## src/rtl/bypass_network_pkg.sv

```systemverilog
// Shared definitions for the bypass network.
//   slot_flags_t  : control part of an in-flight slot record. The full record is
//                   {valid, write_enable, address, data_valid, data}. Address and data
//                   widths depend on module parameters, so they live in parallel arrays
//                   next to the flags.
//   ZERO_REGISTER : hard-wired zero register; its value is never forwarded.
package bypass_network_pkg;

  localparam int ZERO_REGISTER = 0;

  typedef struct packed {
    logic valid;         // slot holds a real instruction (not a bubble)
    logic write_enable;  // instruction writes a destination register
    logic data_valid;    // result already captured into the slot
  } slot_flags_t;

endpackage

```

## src/rtl/bypass_port_select.sv

```systemverilog
// Operand resolve for one decode read port.
// Scans the in-flight slots from youngest (slot 0) to oldest and picks the first
// producer of read_address. Its stored data, or its same-cycle result, is forwarded.
// A producer without data raises hazard and is never skipped in favour of an older slot.
// Ports:
//   slot_flags / slot_address / slot_data : in-flight slot records
//   result_valid / result_data            : per-slot results produced this cycle
//   read_address / regfile_data           : operand address and register-file value
//   read_data                             : resolved operand
//   hazard                                : youngest producer has no data yet
module bypass_port_select
  import bypass_network_pkg::*;
#(
  parameter int DATA_WIDTH = 32,
  parameter int ADDR_WIDTH = 5,
  parameter int STAGES     = 3
) (
  input  logic [STAGES-1:0]                 result_valid,
  input  logic [STAGES*DATA_WIDTH-1:0]      result_data,
  input  slot_flags_t [STAGES-1:0]          slot_flags,
  input  logic [STAGES-1:0][ADDR_WIDTH-1:0] slot_address,
  input  logic [STAGES-1:0][DATA_WIDTH-1:0] slot_data,
  input  logic [ADDR_WIDTH-1:0]             read_address,
  input  logic [DATA_WIDTH-1:0]             regfile_data,
  output logic [DATA_WIDTH-1:0]             read_data,
  output logic                              hazard
);

  logic                  hit;
  logic                  sel_ready;
  logic [DATA_WIDTH-1:0] sel_data;

  // Walk oldest to youngest so the youngest matching slot overwrites the selection.
  always_comb begin
    hit       = 1'b0;
    sel_ready = 1'b0;
    sel_data  = '0;
    for (int k = STAGES - 1; k >= 0; k--) begin
      if (slot_flags[k].valid && slot_flags[k].write_enable &&
          slot_address[k] == read_address) begin
        hit = 1'b1;
        if (slot_flags[k].data_valid) begin
          sel_ready = 1'b1;
          sel_data  = slot_data[k];
        end else if (result_valid[k]) begin
          sel_ready = 1'b1;
          sel_data  = result_data[k*DATA_WIDTH +: DATA_WIDTH];
        end else begin
          sel_ready = 1'b0;
          sel_data  = '0;
        end
      end
    end
    // The zero register always comes from the register file.
    if (read_address == ADDR_WIDTH'(ZERO_REGISTER)) begin
      hit = 1'b0;
    end
  end

  assign hazard    = hit && !sel_ready;
  assign read_data = (hit && sel_ready) ? sel_data : regfile_data;

endmodule

```

## src/rtl/bypass_network.sv

```systemverilog
// Operand-forwarding and load-use interlock unit.
// Tracks STAGES in-flight writebacks (slot 0 = EX, slot STAGES-1 = WB) in a shift
// pipeline and resolves READ_PORTS decode operands to the newest available value.
// stall is purely combinational and asks decode to hold while slot 0 takes a bubble.
// Ports:
//   clock, reset (async, active-high)
//   issue_write_enable / issue_write_address : decode-stage destination
//   flush                                    : discard the instruction entering slot 0
//   result_valid / result_data               : per-slot results produced this cycle
//   read_address / regfile_data              : decode operand addresses and RF data
//   read_data / stall                        : resolved operands and interlock request
// Optional build macro BYPASS_STALL_COUNT_EN adds stall_count (saturating count of
// stalled cycles, reset to 0).
module bypass_network
  import bypass_network_pkg::*;
#(
  parameter int DATA_WIDTH = 32,
  parameter int ADDR_WIDTH = 5,
  parameter int READ_PORTS = 2,
  parameter int STAGES     = 3
) (
  input  logic                             clock,
  input  logic                             reset,
  input  logic                             issue_write_enable,
  input  logic [ADDR_WIDTH-1:0]            issue_write_address,
  input  logic                             flush,
  input  logic [STAGES-1:0]                result_valid,
  input  logic [STAGES*DATA_WIDTH-1:0]     result_data,
  input  logic [READ_PORTS*ADDR_WIDTH-1:0] read_address,
  input  logic [READ_PORTS*DATA_WIDTH-1:0] regfile_data,
  output logic [READ_PORTS*DATA_WIDTH-1:0] read_data,
  output logic                             stall
`ifdef BYPASS_STALL_COUNT_EN
  ,
  output logic [31:0]                      stall_count
`endif
);

  slot_flags_t [STAGES-1:0]          flags_q, flags_d;
  logic [STAGES-1:0][ADDR_WIDTH-1:0] addr_q, addr_d;
  logic [STAGES-1:0][DATA_WIDTH-1:0] data_q, data_d;
  logic [STAGES-1:0]                 capture;
  logic [READ_PORTS-1:0]             hazard;
  logic                              issue_accept;

  // ---- decode -> slot 0 / slot k-1 -> slot k ----
  assign issue_accept = !stall && !flush;

  // A result is captured only once; later results for the same entry are ignored.
  always_comb begin
    capture = '0;
    for (int k = 0; k < STAGES; k++) begin
      capture[k] = result_valid[k] && flags_q[k].valid &&
                   flags_q[k].write_enable && !flags_q[k].data_valid;
    end
  end

  always_comb begin
    flags_d = flags_q;
    addr_d  = addr_q;
    data_d  = data_q;

    flags_d[0].valid        = issue_accept;
    flags_d[0].write_enable = issue_write_enable;
    flags_d[0].data_valid   = 1'b0;
    addr_d[0]               = issue_write_address;
    data_d[0]               = '0;

    // Slots 1..STAGES-1 always advance; stall only inserts the bubble at slot 0.
    for (int k = 1; k < STAGES; k++) begin
      flags_d[k]            = flags_q[k-1];
      flags_d[k].data_valid = flags_q[k-1].data_valid || capture[k-1];
      addr_d[k]             = addr_q[k-1];
      data_d[k]             = capture[k-1] ?
                              result_data[(k-1)*DATA_WIDTH +: DATA_WIDTH] : data_q[k-1];
    end
  end

  always_ff @(posedge clock or posedge reset) begin
    if (reset) begin
      flags_q <= '0;
    end else begin
      flags_q <= flags_d;
    end
  end

  // Address and data are qualified by the flags, so they need no reset.
  always_ff @(posedge clock) begin
    addr_q <= addr_d;
    data_q <= data_d;
  end

  // ---- operand resolve (combinational) ----
  for (genvar p = 0; p < READ_PORTS; p++) begin : g_port
    bypass_port_select #(
      .DATA_WIDTH (DATA_WIDTH),
      .ADDR_WIDTH (ADDR_WIDTH),
      .STAGES     (STAGES)
    ) u_select (
      .result_valid (result_valid),
      .result_data  (result_data),
      .slot_flags   (flags_q),
      .slot_address (addr_q),
      .slot_data    (data_q),
      .read_address (read_address[p*ADDR_WIDTH +: ADDR_WIDTH]),
      .regfile_data (regfile_data[p*DATA_WIDTH +: DATA_WIDTH]),
      .read_data    (read_data[p*DATA_WIDTH +: DATA_WIDTH]),
      .hazard       (hazard[p])
    );
  end

  assign stall = |hazard;

`ifdef BYPASS_STALL_COUNT_EN
  logic [31:0] stall_count_q, stall_count_d;

  always_comb begin
    stall_count_d = stall_count_q;
    if (stall && stall_count_q != 32'hFFFF_FFFF) begin
      stall_count_d = stall_count_q + 32'd1;
    end
  end

  always_ff @(posedge clock or posedge reset) begin
    if (reset) begin
      stall_count_q <= '0;
    end else begin
      stall_count_q <= stall_count_d;
    end
  end

  assign stall_count = stall_count_q;
`endif

endmodule

```

## config.mk

```make
export PLATFORM = ihp-sg13g2
export DESIGN_NAME = bypass_network
export DESIGN_NICKNAME = d
export VERILOG_FILES = /design/src/rtl/bypass_network_pkg.sv /design/src/rtl/bypass_port_select.sv /design/src/rtl/bypass_network.sv
export SDC_FILE = /design/constraint.sdc
export NUM_CORES = 1
export LEC_CHECK = 0
export ABC_CLOCK_PERIOD_IN_PS = 1500
export BUFFER_PORTS_ARGS = -buffer_cell sg13g2_buf_4
export CAP_MARGIN = 20
export CORE_MARGIN = 20
export CORE_UTILIZATION = 48
export DETAILED_ROUTE_END_ITERATION = 8
export GPL_TIMING_DRIVEN = 1
export MAX_ROUTING_LAYER = Metal4
export PLACE_DENSITY_LB_ADDON = 0.05
export SYNTH_ARGS = -nofsm -noshare
export SYNTH_HDL_FRONTEND = slang
export SYNTH_SLANG_ARGS = --single-unit
export TNS_END_PERCENT = 5
```

## constraint.sdc

```tcl
create_clock -name clock -period 1.5 [get_ports clock]
set_clock_uncertainty 0.05 [all_clocks]
set_input_delay 0.075 -clock clock [delete_from_list [all_inputs] [get_ports clock]]
set_output_delay 0.075 -clock clock [all_outputs]
set_load 0.005 [all_outputs]
```

==> flow_summary.yaml <==
logic_synthesis:
  synth_area_leaders: "dfrbpq_1 (37%), mux2_1 (15%), nand2_1 (6.3%)"
  yosys.area.top_type_share_pct: 37.3
  synth_cell_types: 26
  synth_comb_area_leader: "simple AND/OR/NAND/NOR gates"
  synth_xor_area_share_pct: 3.81
  ys.flop_type: "dfrbpq_1"
  muxShareOfSynthArea_pct: 15.2
  synthesis.area_mm2: 0.0114
  synth_compound_area_share_pct: 17.0
  synthTopCellsByCount: "nand2_1 (100), mux2_1 (96), dfrbpq_1 (87)"
  yosysSeqAreaShare_pct: 37.3
  avgSynthCellArea_um2: 14.4
  synth_cells: 795
  yosysWarningCount: 1
  ys_ff_latch: 87
  yosysMostFrequentCell: "nand2_1"
  synth_simple_gate_area_share_pct: 17.8
  yosysTopAreaCell: "dfrbpq_1"
clocking:
  clock-sinks: 87
  numCtsBuffers: 17
  clkSlewWorstSetupHoldPaths_ns: 0.03
  cts_tree: "done"
  clockRootBuffer: "buf_8"
  insertion_delay_ns: 0.29
  htree_num_levels: 4
  cts_buffer_depth: 2
worst_setup_path:
  setup.worst_path.class: "reg2out"
  cp.arrival_ns: 1.76
  cp.required_ns: 1.37
  critical_path.slowest_cell: "dfrbpq_2"
  end_kind: "primary output"
  slowest_delay_ns: 0.19
  worstPathMaxFanout: 8
  critPathLaunchType: "register"
  path_cells: "xor2_1 > nor4_2 > buf_1 > a22oi_1 > and2_1 > nor4_2 > buf_2 > buf_16 > buf_16 > mux2_1 > buf_4"
sta:
  worst_pin_slew_ns: 0.259
  setup_viol: 65
  grt_setup_unrepaired: "yes"
  hold_slack_ns: 0.144
  tns_ns: -22.68
  fmax_ghz: 0.530
  fin_ws_ns: -0.388
  min_period_ns: 1.89
  hold_viol: 0
  relSlewSlack_pct: 89.7
  fin_crit_sh_pct: 126
  drv_fanout: 1
  slew_viol_final: 0
global_route:
  gr-usage-metal4_pct: 0.215
  metal2_usage_pct: 32.0
  grt_start_max_net_pins: 17
  grt_pass1_wl_mm: 52.9
  grt-ovfl-total: 0
  metal3_usage_pct: 18.7
  busiest_layer: "Metal2"
  grt_use_total_pct: 17.1
  antenna_found_initial: 0
  grt_pass1_vias: 7374
routing:
  drcViolationCount: 0
  vias: 7252
  detail_route.wirelength_mm: 35.6
  drt_iter0_markers: 625
  drt.antenna.violating_nets: 0
  drt-wirelength-per-cell_um: 27.3
  drtPass1Iterations: 4
  vias_per_cell: 5.57
run_status:
  outcome: "finished with violations"
  violations: "max-fanout violations, negative setup slack"
placed_design:
  port_buffers: 246
  dpl.hpwl_mm: 27.6
  gp_congestion: 0.725
  dp_slack_ns: -0.114
layout:
  area.growth.synth_to_final_pct: 64.2
  drive_gt1_share_pct: 26.7
  num-fill-cells: 913
  n_antenna_cell: 0
  layout.nets: 1478
  fin_util_pct: 80.6
floorplanning:
  die_y_um: 194
  fp.coreArea_mm2: 0.0233
  taps: 0
  die_w_um: 194
  initial_core_util_pct: 49.1
  pin_count: 247
  rows: 40
  die_area_mm2: 0.0378
pwr:
  p_leak_nw: 477
  ir_drop_v: 0.00800
  p_per_area_mw_per_mm2: 354
job:
  cap_viol_max_count: 0
worst_hold_path:
  hp-class: "in2async"
power by group:
group	switching [mW]	total [mW]	internal, mW
Sequential	0.0294	3.27	3.24
Clock	0.749	2.36	1.61
Combinational	0.416	1.02	0.602
Total	1.19	6.65	5.46
final timing paths:
check	depth (start not counted)	end	from	slack [ns]
setup / recovery	11	read_data[45]	addr_d[8]	-0.39
hold / removal	2	flags_d[7]	reset	0.14
setup reg to reg	5	data_q[81]	flags_q[3]	0.13
hold reg to reg	0	addr_d[12]	addr_d[7]	0.17
max in group asynchronous	2	flags_q[6]	reset	1.23
min in group clock	0	addr_d[12]	addr_d[7]	0.17
worst max-delay path: cells and delay by family, from the launching register on:
family	cells	cell delay [ns]
compound gates	1	0.06
xor+xnor	1	0.10
buf+inv	5	0.50
flops	1	0.19
mux	1	0.16
simple gates	3	0.44
state kept, by name (all words and copies together) (netlist names):
signal and count:
addr_d 10, flags_q 4, addr_q 5, flags_d 4, data_q 64
placed cells by master, fill, tap and decap left out:
master           n
dfrbpq_2         3
buf_4          250
a21oi_1         66
a22oi_1         66
dfrbpq_1        84
mux2_1          96
nor2_1          39
buf_2           33
xor2_1          30
nor3_2           5
and3_1           3
inv_1           75
nand2b_1         2
nand3_1         64
or2_1            1
nor3_1           3
buf_16          21
nand2_2          4
nor4_1           4
and2_1           7
buf_1           93
nor2b_2          1
dlygate4sd3_1   74
buf_8           24
and2_2           2
nand2_1         98
nor4_2           5
tiehi           79
a221oi_1         2
o21ai_1         66
nor2b_1          3
timing repair:
item                       CTS  global route
hold buffers                74             0
hold endpoints to repair    72             0
setup buffers               11             8
pin swaps                   10            10
gates resized for setup     27             9
setup endpoints to repair   65            65
cells by family (layout without fill, tap and decap cells):
group                  Yosys count  after routing
XOR/XNOR                        30             30
other                            1             79
AO/OA/AOI/OAI                  200            200
AND/OR/NAND/NOR                241            241
flip-flops                      87             87
buffers and inverters          140            570
multiplexers                    96             96
per-layer routing:
layer,vias up,part of all wire [%],routed length (um)
Metal1,3738,-,-
Metal3,291,42,14800
Metal5,-,0,0
Metal2,3223,54,19100
Metal4,0,4.6,1640
final cells by class:
cell class | count | area [um2] | share of cell area, %
sequential | 87 | 4270 | 22.7
tie | 79 | 573 | 3.05
timing repair buffer | 478 | 6580 | 35.1
inverter | 66 | 359 | 1.91
multi-input combinational | 567 | 6190 | 33.0
clock inverter | 9 | 49.0 | 0.261
clock buffer | 17 | 749 | 3.99
through the flow:
step / instance area [um2] / power (mW) / cells
after global routing: 18800 / 6.85 / 1303
after global placement: 16400 / 4.14 / 1184
after CTS: 18700 / 6.65 / 1295
after floorplan: 12000 / 3.64 / 873
after detailed placement: 16400 / 4.16 / 1184
final: 18800 / 6.65 / 1303
Power figures use the tool's default switching activity.
